<file path="config.mk">
export PLATFORM = asap7
export DESIGN_NAME = layer_sequencer
export DESIGN_NICKNAME = d
export VERILOG_FILES = /design/src/rtl/cnn_ctrl_pkg.sv /design/src/rtl/quiet_detector.sv /design/src/rtl/layer_sequencer.sv
export SDC_FILE = /design/constraint.sdc
export NUM_CORES = 1
export LEC_CHECK = 0
export BUFFER_PORTS_ARGS = -buffer_cell BUFx2_ASAP7_75t_R
export CORE_UTILIZATION = 47
export CORNER = TC
export DETAILED_ROUTE_END_ITERATION = 6
export PLACE_DENSITY_LB_ADDON = 0.3
export SLEW_MARGIN = 40
export SYNTH_ARGS = -nofsm -noshare
export SYNTH_HDL_FRONTEND = slang
export SYNTH_SLANG_ARGS = --single-unit
</file>
<file path="constraint.sdc">
# times in ps, capacitances in fF
create_clock -name clk -period 320 [get_ports clk]
set_input_delay 16 -clock clk [delete_from_list [all_inputs] [get_ports clk]]
set_output_delay 16 -clock clk [all_outputs]
set_load 2 [all_outputs]
</file>
<file path="src/rtl/cnn_ctrl_pkg.sv">
// cnn_ctrl_pkg
// Shared definitions for the CNN control blocks.
//   seq_state_t : layer sequencer FSM states (IDLE, LAUNCH, RUN, RETIRE)
//   lid_width() : layer index width, max(1, $clog2(n))
package cnn_ctrl_pkg;

    typedef enum logic [1:0] {
        IDLE   = 2'd0,
        LAUNCH = 2'd1,
        RUN    = 2'd2,
        RETIRE = 2'd3
    } seq_state_t;

    // A single-layer network still needs a 1-bit index.
    function automatic int lid_width(input int n);
        int w;
        w = $clog2(n);
        return (w < 1) ? 1 : w;
    endfunction

endpackage

</file>
<file path="src/rtl/quiet_detector.sv">
// quiet_detector
// Saturating counter of consecutive cycles on which cond is high.
// Ports:
//   clk, rst  : clock, synchronous active-high reset
//   clear     : forces the count to 0 (takes priority over cond)
//   cond      : condition sampled each cycle; a low cycle restarts the count
//   reached   : high on the cycle whose sample completes THRESHOLD
//               consecutive high samples (look-ahead on the current cond)
module quiet_detector #(
    parameter int THRESHOLD = 2
) (
    input  logic clk,
    input  logic rst,
    input  logic clear,
    input  logic cond,
    output logic reached
);

    localparam int            CW     = $clog2(THRESHOLD + 1);
    localparam logic [CW-1:0] THR    = CW'(THRESHOLD);
    localparam logic [CW-1:0] THR_M1 = CW'(THRESHOLD - 1);

    logic [CW-1:0] count;

    always_ff @(posedge clk) begin
        if (rst || clear) begin
            count <= '0;
        end else if (cond) begin
            if (count != THR) begin
                count <= count + CW'(1);
            end
        end else begin
            count <= '0;
        end
    end

    // Looking ahead lets the sequencer leave RUN on the very cycle the
    // window fills, so RETIRE follows the last quiet sample directly.
    assign reached = cond && (count >= THR_M1);

endmodule

</file>
<file path="src/rtl/layer_sequencer.sv">
// layer_sequencer
// Steps a CNN datapath through NUM_LAYERS layers. Each layer is launched
// with a one-cycle pulse and retired once the event queue and the PE array
// have both been quiet for QUIET_CYCLES consecutive RUN cycles.
// Optional feature macro: LAYER_PERF_EN (per-layer cycle accounting).
// Ports:
//   clk, rst          : clock, synchronous active-high reset
//   start             : run request, honoured only in IDLE
//   abort             : ends a run on the next edge (no effect in IDLE)
//   layer_skip        : per-layer skip mask, captured when start is accepted
//   event_queue_empty : event queue has nothing pending
//   pe_idle           : PE array idle
//   busy              : run in progress (LAUNCH/RUN/RETIRE)
//   layer_active      : a layer is launched and not yet retired
//   layer_id          : current layer index, held while idle
//   layer_start       : one-cycle pulse on launch
//   layer_done        : one-cycle pulse on retire
//   done              : sticky, run completed normally
//   aborted           : sticky, run was aborted
//   layer_cycles      : cycles of the retiring layer (0 without LAYER_PERF_EN)
// All outputs are registered from the next-state decode.
module layer_sequencer
    import cnn_ctrl_pkg::*;
#(
    parameter int NUM_LAYERS   = 3,
    parameter int QUIET_CYCLES = 2,
    parameter int CNT_W        = 24,
    parameter int LID_W        = lid_width(NUM_LAYERS)
) (
    input  logic                  clk,
    input  logic                  rst,
    input  logic                  start,
    input  logic                  abort,
    input  logic [NUM_LAYERS-1:0] layer_skip,
    input  logic                  event_queue_empty,
    input  logic                  pe_idle,
    output logic                  busy,
    output logic                  layer_active,
    output logic [LID_W-1:0]      layer_id,
    output logic                  layer_start,
    output logic                  layer_done,
    output logic                  done,
    output logic                  aborted,
    output logic [CNT_W-1:0]      layer_cycles
);

    typedef struct packed {
        logic             found;
        logic [LID_W-1:0] idx;
    } pick_t;

    // Lowest set bit of avail at or above index lo.
    function automatic pick_t next_layer(input logic [NUM_LAYERS-1:0] avail,
                                         input int lo);
        pick_t p;
        p.found = 1'b0;
        p.idx   = '0;
        for (int i = NUM_LAYERS - 1; i >= 0; i--) begin
            if (avail[i] && (i >= lo)) begin
                p.found = 1'b1;
                p.idx   = LID_W'(i);
            end
        end
        return p;
    endfunction

    seq_state_t            state;
    seq_state_t            next_state;
    logic [LID_W-1:0]      next_id;
    logic [NUM_LAYERS-1:0] skip_q;
    logic                  accept;
    logic                  set_done;
    logic                  set_aborted;
    logic                  quiet_clear;
    logic                  quiet_cond;
    logic                  quiet_reached;
    pick_t                 pick_first;
    pick_t                 pick_after;

    // The fresh mask is used for the first pick because skip_q is only
    // loaded on the same edge that accepts start.
    assign pick_first = next_layer(~layer_skip, 0);
    assign pick_after = next_layer(~skip_q, int'(layer_id) + 1);

    // The counter only runs in RUN, so the LAUNCH cycle is never sampled
    // and every new layer starts from an empty window.
    assign quiet_clear = (state != RUN);
    assign quiet_cond  = (state == RUN) && event_queue_empty && pe_idle;

    quiet_detector #(
        .THRESHOLD (QUIET_CYCLES)
    ) u_quiet (
        .clk     (clk),
        .rst     (rst),
        .clear   (quiet_clear),
        .cond    (quiet_cond),
        .reached (quiet_reached)
    );

    always_comb begin
        next_state  = state;
        next_id     = layer_id;
        accept      = 1'b0;
        set_done    = 1'b0;
        set_aborted = 1'b0;

        case (state)
            IDLE: begin
                if (start && !abort) begin
                    accept = 1'b1;
                    if (pick_first.found) begin
                        next_state = LAUNCH;
                        next_id    = pick_first.idx;
                    end else begin
                        set_done = 1'b1;
                    end
                end
            end
            LAUNCH: begin
                next_state = RUN;
            end
            RUN: begin
                if (quiet_reached) begin
                    next_state = RETIRE;
                end
            end
            RETIRE: begin
                if (pick_after.found) begin
                    next_state = LAUNCH;
                    next_id    = pick_after.idx;
                end else begin
                    next_state = IDLE;
                    set_done   = 1'b1;
                end
            end
            default: begin
                next_state = IDLE;
            end
        endcase

        // Abort overrides everything, including a pending final retire.
        if ((state != IDLE) && abort) begin
            next_state  = IDLE;
            next_id     = layer_id;
            set_done    = 1'b0;
            set_aborted = 1'b1;
        end
    end

    always_ff @(posedge clk) begin
        if (rst) begin
            state        <= IDLE;
            skip_q       <= '0;
            layer_id     <= '0;
            busy         <= 1'b0;
            layer_active <= 1'b0;
            layer_start  <= 1'b0;
            layer_done   <= 1'b0;
            done         <= 1'b0;
            aborted      <= 1'b0;
        end else begin
            state        <= next_state;
            layer_id     <= next_id;
            busy         <= (next_state != IDLE);
            layer_active <= (next_state != IDLE);
            layer_start  <= (next_state == LAUNCH);
            layer_done   <= (next_state == RETIRE);

            if (accept) begin
                skip_q <= layer_skip;
            end

            // An all-skipped run is accepted and completed on one edge,
            // so set_done must win over the clear from accept.
            if (set_done) begin
                done <= 1'b1;
            end else if (accept) begin
                done <= 1'b0;
            end

            if (set_aborted) begin
                aborted <= 1'b1;
            end else if (accept) begin
                aborted <= 1'b0;
            end
        end
    end

`ifdef LAYER_PERF_EN
    localparam logic [CNT_W-1:0] CNT_MAX = '1;

    logic [CNT_W-1:0] cyc_cnt;
    logic [CNT_W-1:0] cyc_inc;

    assign cyc_inc = (cyc_cnt == CNT_MAX) ? cyc_cnt : cyc_cnt + CNT_W'(1);

    // cyc_cnt already counts the cycle it is presented in, so the value
    // latched on entry to RETIRE includes the RETIRE cycle itself.
    always_ff @(posedge clk) begin
        if (rst) begin
            cyc_cnt      <= '0;
            layer_cycles <= '0;
        end else begin
            if (next_state == LAUNCH) begin
                cyc_cnt <= CNT_W'(1);
            end else if (next_state != IDLE) begin
                cyc_cnt <= cyc_inc;
            end

            if (next_state == RETIRE) begin
                layer_cycles <= cyc_inc;
            end
        end
    end
`else
    assign layer_cycles = '0;
`endif

endmodule

</file>
# Word-level counts from Yosys, hierarchy flattened
# Cells that the tools add are included.
# totals
reg_bits	14
output_inout_bits	32
# op_classes
add_sub_neg	2
n_lt_le_gt_ge	4
n_eq_ne	10
n_mux	27
n_bitwise	4
reduce_logical	18
# ops
cell	n
$mux W3	6
$mux W2	7
$mux W1	11
$ne A2 B2 Y1 const B	5
$reduce_bool A2 Y1	5
$logic_and A1 B1 Y1	8
$pmux W2 S4	1
$eq A2 B2 Y1 const B	3
$ge A1 B3 Y1 const A	2
$not A3 Y3	2
$reduce_and A5 Y1	1
$eq A2 B1 Y1 const B	2
$pmux W2 S2	1
$add A2 B1 Y3 const B	1
$ge A2 B3 Y1 const A	1
$add A2 B1 Y2 const B	1
$ge A2 B1 Y1 const B	1
$logic_not A2 Y1	1
$not A1 Y1	2
$pmux W1 S2	1
$reduce_or A2 Y1	1
$logic_not A1 Y1	1
$logic_or A1 B1 Y1	1

# Logic depth before layout (Yosys ltp)
# Gate-level depths: netlist (run 1).
# depth
ltp_word	10
ltp_mapped	6
ltp_nobuf	5

# Hierarchy
# From an unflattened synthesis (run 1), not the netlist that was laid out.
# unflattened
hier_cells	104
area_unflattened_um2	11.300
# modules_own_cells
mod	instances	cells_each	area_each_um2	seq_area_each_um2
layer_sequencer	1	96	10.075	3.208
quiet_detector	1	8	1.225	0.583

# Worst setup path before layout (run 1)
# No wires, ideal clock.
# synth_path
path_type	register to register
start	reg state[1]
end	reg layer_id[0]
setup_time_ps	20.7
arrival_ps	220.4
t_required_ps	299.3
slack_ps	78.9
stages_incl_launch_ff	6
n_path_buf	0
period_less_slack_ps	241.1
cell_sequence	DFFHQNx1 AND2x4 AND4x2 NOR3x2 OR5x1 NAND2x1
# synth_via
elab_chain_len	4
elab_cells_between_ends	11
# synth_lines
item	line	text
start, declared	layer_sequencer.sv:67	seq_state_t state;
start signal, assigned	layer_sequencer.sv:162	state <= next_state;
branches (longest 4 deep; another with $reduce_and A5 Y1)	n/a	
end signal, assigned	layer_sequencer.sv:163	layer_id <= next_id;
end, declared	layer_sequencer.sv:39	output logic [LID_W-1:0] layer_id,
# Parallel ways; which one is timed is not known.
# A chain may end at the register's enable or synchronous reset.

# Worst setup path after layout (run 1)
# layout_path
start	reg state[0]
end	reg layer_id[0]
# Same word-level chain as after synthesis.

==> reports/results.tsv, run 1 <==
stage	metric	value	unit
outcome	status	complete, no violations	
drt	via_count	784	
clocking	postCtsResizedCells	0	
clocking	cts_sinks	13	
cells_and_area	layout_commonest_cell	TIELOx1	
synth	syn_area_per_cell	0.113	um2
drt	drt-initial-drc-count	6	
sta	rsz0062_at_grt	no	
sta	period_share	77.6	%
cells_and_area	multi_input_area	5.04	um2
synth	synth-seq-cells	13	
setup_path	critPathArrivalTime	279	ps
cells_and_area	antenna_cells	0	
setup_path	end_kind	flip-flop	
global_route	gr-usage-all-layers	4.97	%
drt	routed_wl	187	um
clocking	clockRootBuffer	BUFx2	
cells_and_area	seq_area	3.79	um2
clocking	path_clk_slew	24	ps
floorplan	die_width	6.98	um
synth	synth_top_cell_area_share	32.6	%
floorplan	core_area	23.9	um2
worst_hold_path	hp-class	input pin to flip-flop	
synth	yosysSeqAreaShare	32.6	%
synth	yosys.area_share.adder	0	%
placement	dp_cells	152	
cells_and_area	fin_nets	130	
setup_path	crit_type	flip-flop to flip-flop	
global_route	grt_max_degree	8	
synth	synth_compound_area_share	14.0	%
sta	finalSetupTns	0	ps
synth	yosysUniqueCellTypes	27	
sta	relSlewSlack	80.5	%
placement	port_buffers	16	
cells_and_area	final_cell_mix	TIELOx1, BUFx2, INVx1	
clocking	cts.path.max_buffers	2	
cells_and_area	final_area	13.2	um2
placement	hpwlAfterDp	159	um
synth	synth_top_area_cell	DFFHQNx1	
synth	synth.top_cells.by_area	DFFHQNx1, BUFx2, INVx1	
synth	yosys.area_share.xor_xnor	2.76	%
sta	drv_slew	0	
synth	synthSimpleGateAreaFrac	26.6	%
global_route	grt_pass1_vias	779	
clocking	insertion_delay	42	ps
floorplan	die_h	6.98	um
placement	dp_slack	68.5	ps
floorplan	start_util	48.7	%
sta	layout_min_cycle_time	248	ps
synth	synth_cells	103	
setup_path	startpoint_type	flip-flop	
global_route	grt_overflow	0	
setup_path	cp_num_buf_inv	0	
sta	tightest_slew	62.3	ps
setup_path	critical-path-top-delay-family	simple AND/OR/NAND/NOR gates	
clocking	cts_max_level	1	
setup_path	critPathRequiredTime	351	ps
drt	antenna_left	0	
power_and_ir_drop	powerDensity	7560	nW/um2
synth	synth_warnings	1	
cells_and_area	area_growth	13.3	%
placement	place_area	12.9	um2
setup_path	max_stage_delay	79	ps
clocking	hold_buffers	0	
floorplan	io_pins	41	
sta	hold_viol_final	0	
synth	synth_comb_area_leader	simple AND/OR/NAND/NOR gates	
sta	fmax	4030	MHz
drt	wl_per_cell	1.20	um
job	cap_violations	0	
cells_and_area	drive_above_1_share	29.2	%
setup_path	path_cells	AND2x4 -> AND4x2 -> NOR3x2 -> OR5x1 -> NAND2x1	
setup_path	worstPathMaxFanout	7	
drt	drc	0	
clocking	cts_tree	built	
cells_and_area	final_cells	156	
drt	drt-pass1-iter-count	3	
floorplan	rows	18	
sta	skew	3.18	ps
setup_path	cp_slowest_cell	DFFHQNx1	
power_and_ir_drop	ir_drop	2720	uV
synth	syn-cell-area	11.6	um2
clocking	cts_setup_buffers	0	
cells_and_area	fill_cells	142	
global_route	grt_pass1_wl	312	um
sta	setup_viol	0	
power_and_ir_drop	leakage	10.2	nW
sta	holdWs	2.11	ps
placement	gp_congestion	0.473	
drt	viasPerCell	5.03	
clocking	cts_buffers	3	
sta	fin_ws	71.6	ps
floorplan	die_area	48.7	um2
-- layout make-up --
cell class	count	area share [%]
Tie cell	24	7.96
Inverter	18	5.97
Sequential cell	13	28.8
Tap cell	36	7.96
Multi-Input combinational cell	45	38.3
Timing Repair Buffer	16	8.85
Clock buffer	4	2.21
-- power breakdown --
group / switching, mW / internal (mW) / leakage (nW)
registers: 0.00179 / 0.0503 / 2.88
logic: 0.0115 / 0.00772 / 7.04
clock network: 0.0157 / 0.0127 / 0.273
-- cells in the mapped netlist --
| cell | count |
|---|---|
| XOR2x2 | 1 |
| AND2x4 | 1 |
| AO32x1 | 1 |
| OA211x2 | 3 |
| NAND3x1 | 2 |
| AND5x1 | 2 |
| OR2x4 | 1 |
| DFFHQNx1 | 13 |
| AND2x2 | 1 |
| AO21x1 | 4 |
| AND4x2 | 1 |
| OR3x1 | 5 |
| OA21x2 | 2 |
| AND3x1 | 4 |
| AO221x2 | 1 |
| TIELOx1 | 1 |
| XNOR2x2 | 1 |
| NOR3x2 | 1 |
| NAND2x1 | 5 |
| OR5x1 | 1 |
| OR2x2 | 1 |
| OA31x2 | 1 |
| INVx1 | 18 |
| NOR2x1 | 4 |
| BUFx6f | 1 |
| OAI21x1 | 2 |
| BUFx2 | 25 |
-- final timing paths --
check / startpoint / slack [ps] / endpoint / cells past startpoint
max: state[0] / 72 / layer_id[0] / 5
min: rst / 2 / layer_start / 3
max reg2reg: state[0] / 72 / layer_id[0] / 5
min reg2reg: u_quiet.count[1] / 63 / u_quiet.count[0] / 1
-- worst register-to-register path, stage by stage (launching register included) --
cell      delay, ps
DFFHQNx1         79
AND2x4           31
AND4x2           43
NOR3x2           24
OR5x1            47
NAND2x1          15
-- state kept, by name, summed over array words and instances, names as in the netlist --
signal / count
aborted: 1
done: 1
layer_active: 1
layer_done: 1
layer_id: 2
layer_start: 1
skip_q: 2
state: 2
u_quiet.count: 2
-- cell families after synthesis --
group	Yosys count
other	1
xor gates and xnor gates	2
buffers and inverters	44
DFF	13
AOI/OAI and AO/OA	14
and+or+nand+nor	29
-- layer usage --
layer	GRT usage, %	vias to the layer above	wire length [um]
M5	3.83	0	21
M1	-	317	-
M3	8.35	55	77
M6	0	0	0
M7	0	-	0
M2	9.79	382	71
M4	2.89	30	17
-- stage by stage --
stage          power (mW)  utilization (%)
2_1_floorplan      0.0737                -
3_3_place_gp       0.0731             54.0
3_5_place_dp       0.0731             54.0
4_1_cts             0.101             55.2
5_1_grt             0.103             55.2
6_report           0.0997             55.2
Note: power is estimated with default switching activity, not from simulation.
==> run 2, diff against run 1 <==
Clock period 320 ps to 240 ps, I/O delays scaled along.
==> run 2 against run 1 <==
  * Global-route usage up 0.16 points
  * Highest routed layer unchanged
  * Design area grew 7.9%
  * Largest power group unchanged
  * Die area did not move
  * Combinational power grew 52%
  * Largest cell class unchanged
  * Flip-flop and latch count unchanged
  * Count of clock-buffer cells in the layout unchanged
  * Worst setup slack got worse by 66 ps
  * Register-to-register slack got worse by 66 ps
  * Via count up 5.0%
  * Hold slack improved by 1.2 ps
==> reports/results.tsv, run 2 (synthesized netlist as in run 1, its figures left out) <==
stage	metric	value	unit	change
outcome	status	complete, no violations		
clocking	cts_max_level	1		unchanged
clocking	cts_tree	built		
drt	via_count	823		+5.0%
clocking	cts_sinks	13		unchanged
cells_and_area	area_growth	22.2	%	
cells_and_area	drive_above_1_share	36.2	%	+7.0 points
clocking	cts_buffers	3		unchanged
cells_and_area	layout_commonest_cell	TIELOx1		
cells_and_area	final_area	14.2	um2	+7.9%
setup_path	end_kind	flip-flop		
sta	drv_slew	0		unchanged
clocking	clockRootBuffer	BUFx2		
placement	port_buffers	16		unchanged
floorplan	start_util	48.7	%	unchanged
setup_path	regToRegSetupSlack	6	ps	-66 ps
drt	wl_m4	16	um	-5.9%
drt	wl_per_cell	1.20	um	about the same
setup_path	startpoint_type	flip-flop		
global_route	grt_pass1_vias	851		+9.2%
global_route	grt_pass1_wl	320	um	+2.6%
sta	period_share	97.5	%	+20 points
setup_path	r2r_cells	5		unchanged
floorplan	die_area	48.7	um2	unchanged
global_route	grt_max_degree	8		unchanged
placement	dp_cells	159		+4.6%
sta	layout_min_cycle_time	234	ps	-14.4 ps
global_route	grt_overflow	0		unchanged
clocking	cts.path.max_buffers	2		unchanged
drt	drt-initial-drc-count	10		+4
floorplan	die_width	6.98	um	unchanged
sta	finalSetupTns	0	ps	unchanged
cells_and_area	fill_cells	149		+4.9%
clocking	insertion_delay	42	ps	about the same
sta	rsz0062_at_grt	no		
setup_path	r2r-end	layer_id[1]		
power_and_ir_drop	p_seq_share	50.7	%	-1.5 points
cells_and_area	final_cell_mix	TIELOx1, BUFx2, INVx1		
setup_path	crit_type	flip-flop to flip-flop		
floorplan	die_h	6.98	um	unchanged
sta	setup_viol	0		unchanged
drt	drt-pass1-iter-count	2		-1
floorplan	core_area	23.9	um2	unchanged
setup_path	critPathArrivalTime	272	ps	-7 ps
sta	fin_ws	6.05	ps	-65.6 ps
setup_path	worstPathMaxFanout	6		-1
sta	holdWs	3.33	ps	+1.22 ps
global_route	gr-usage-all-layers	5.13	%	+0.16 points
placement	gp_congestion	0.467		-1.3%
worst_hold_path	hp-class	input pin to flip-flop		
cells_and_area	antenna_cells	0		unchanged
clocking	path_clk_slew	25	ps	+2 ps
setup_path	reg2reg_from	state[0]		
worst_hold_path	min_path_cells	2		-1
worst_hold_path	whs_endpoint	skip_q[2]		
power_and_ir_drop	clkPwrFrac	28.0	%	-0.5 points
sta	tightest_slew	55.6	ps	-6.72 ps
placement	place_area	13.5	um2	+4.8%
drt	drc	0		unchanged
drt	routed_wl	199	um	+6.4%
floorplan	io_pins	41		unchanged
sta	fmax	4270	MHz	+6.2%
worst_hold_path	hp-start	layer_skip[2]		
cells_and_area	final_cells	166		+6.4%
job	cap_violations	0		unchanged
sta	relSlewSlack	82.6	%	+2.1 points
drt	m3_length	87	um	+13%
placement	hpwlAfterDp	165	um	+3.8%
placement	dp_slack	-4.04	ps	-72.5 ps
drt	wl_m2	72	um	+1.4%
sta	skew	3.40	ps	+0.225 ps
cells_and_area	fin_nets	140		+7.7%
setup_path	critPathRequiredTime	278	ps	-73 ps
power_and_ir_drop	powerDensity	9590	nW/um2	+27%
sta	hold_viol_final	0		unchanged
power_and_ir_drop	ir_drop	4380	uV	+61%
drt	antenna_left	0		unchanged
power_and_ir_drop	netSwitchingFraction	29.2	%	+0.070 points
power_and_ir_drop	p_int	96.5	uW	+37%
drt	viasPerCell	4.96		-1.3%
power_and_ir_drop	leakage	11.8	nW	+16%
power_and_ir_drop	p_switching	39.7	uW	+37%
floorplan	rows	18		unchanged
power_and_ir_drop	combPwrFrac	21.3	%	+2.0 points
## run 2: cell count changes in the layout (fill, tap and decap cells not counted)
cell / before / now
BUFx3: 0 / 8
BUFx2: 20 / 22
AND5x1: 2 / 1
AND5x2: 0 / 1
DFFHQNx1: 13 / 12
DFFHQNx2: 0 / 1
## run 2: power by group through the flow
stage,clock [mW],sequential (mW),combinational (mW)
6_report,0.0381,0.0691,0.0291
4_1_cts,0.0386,0.0692,0.0283
3_3_place_gp,0,0.0718,0.0276
5_1_grt,0.0408,0.0693,0.0306
2_1_floorplan,0,0.0714,0.0268
3_5_place_dp,0,0.0718,0.0277
## run 2: what timing repair did
action                     CTS  global route
gates cloned                 0             0
hold buffers                 2             0
setup buffers                0             1
setup endpoints to repair    2             2
gates resized for setup      1             1
hold endpoints to repair     3             0
## run 2: worst max path at each step
stage / start / end / slack (ps) / depth (start not counted)
CTS: state[0] / layer_id[1] / 5 / 5
detailed placement: state[0] / layer_id[0] / -4 / 5
global route: state[1] / layer_id[0] / 0.08 / 5
global placement: state[0] / layer_id[0] / -0.7 / 5
finish: state[0] / layer_id[1] / 6 / 5
floorplan: state[1] / layer_id[0] / 0.02 / 5
## run 2: cell type report
type / count / area, um2 / area share (%)
multi-input cells: 45 / 5.22 / 36.7
flip-flops and latches: 13 / 3.81 / 26.8
repair buffers: 26 / 2.01 / 14.2
well taps: 36 / 1.05 / 7.38
tie cells: 24 / 1.05 / 7.38
inverters: 18 / 0.787 / 5.54
clock buffers: 4 / 0.292 / 2.05
## run 2: layer usage
layer / global-route usage [%] / vias to the layer above / share of wire (%)
M1: - / 337 / -
M2: 9.25 / 404 / 36
M3: 9.57 / 52 / 44
M4: 2.55 / 30 / 8.0
M5: 4.09 / 0 / 11
M6: 0 / 0 / 0
M7: 0 / - / 0
## run 2: stage by stage
stage	util, %	total power [mW]
final	59.5	0.136
after global routing	59.5	0.141
after CTS	58.4	0.136
after detailed placement	56.5	0.0995
after global placement	56.5	0.0994
after floorplan	-	0.0982
## run 2: worst max-delay path: stages, from the launching register on
cell	delay, ps
DFFHQNx2	76
OR2x4	43
AND3x1	18
AO32x1	29
OR3x1	28
OA211x2	35
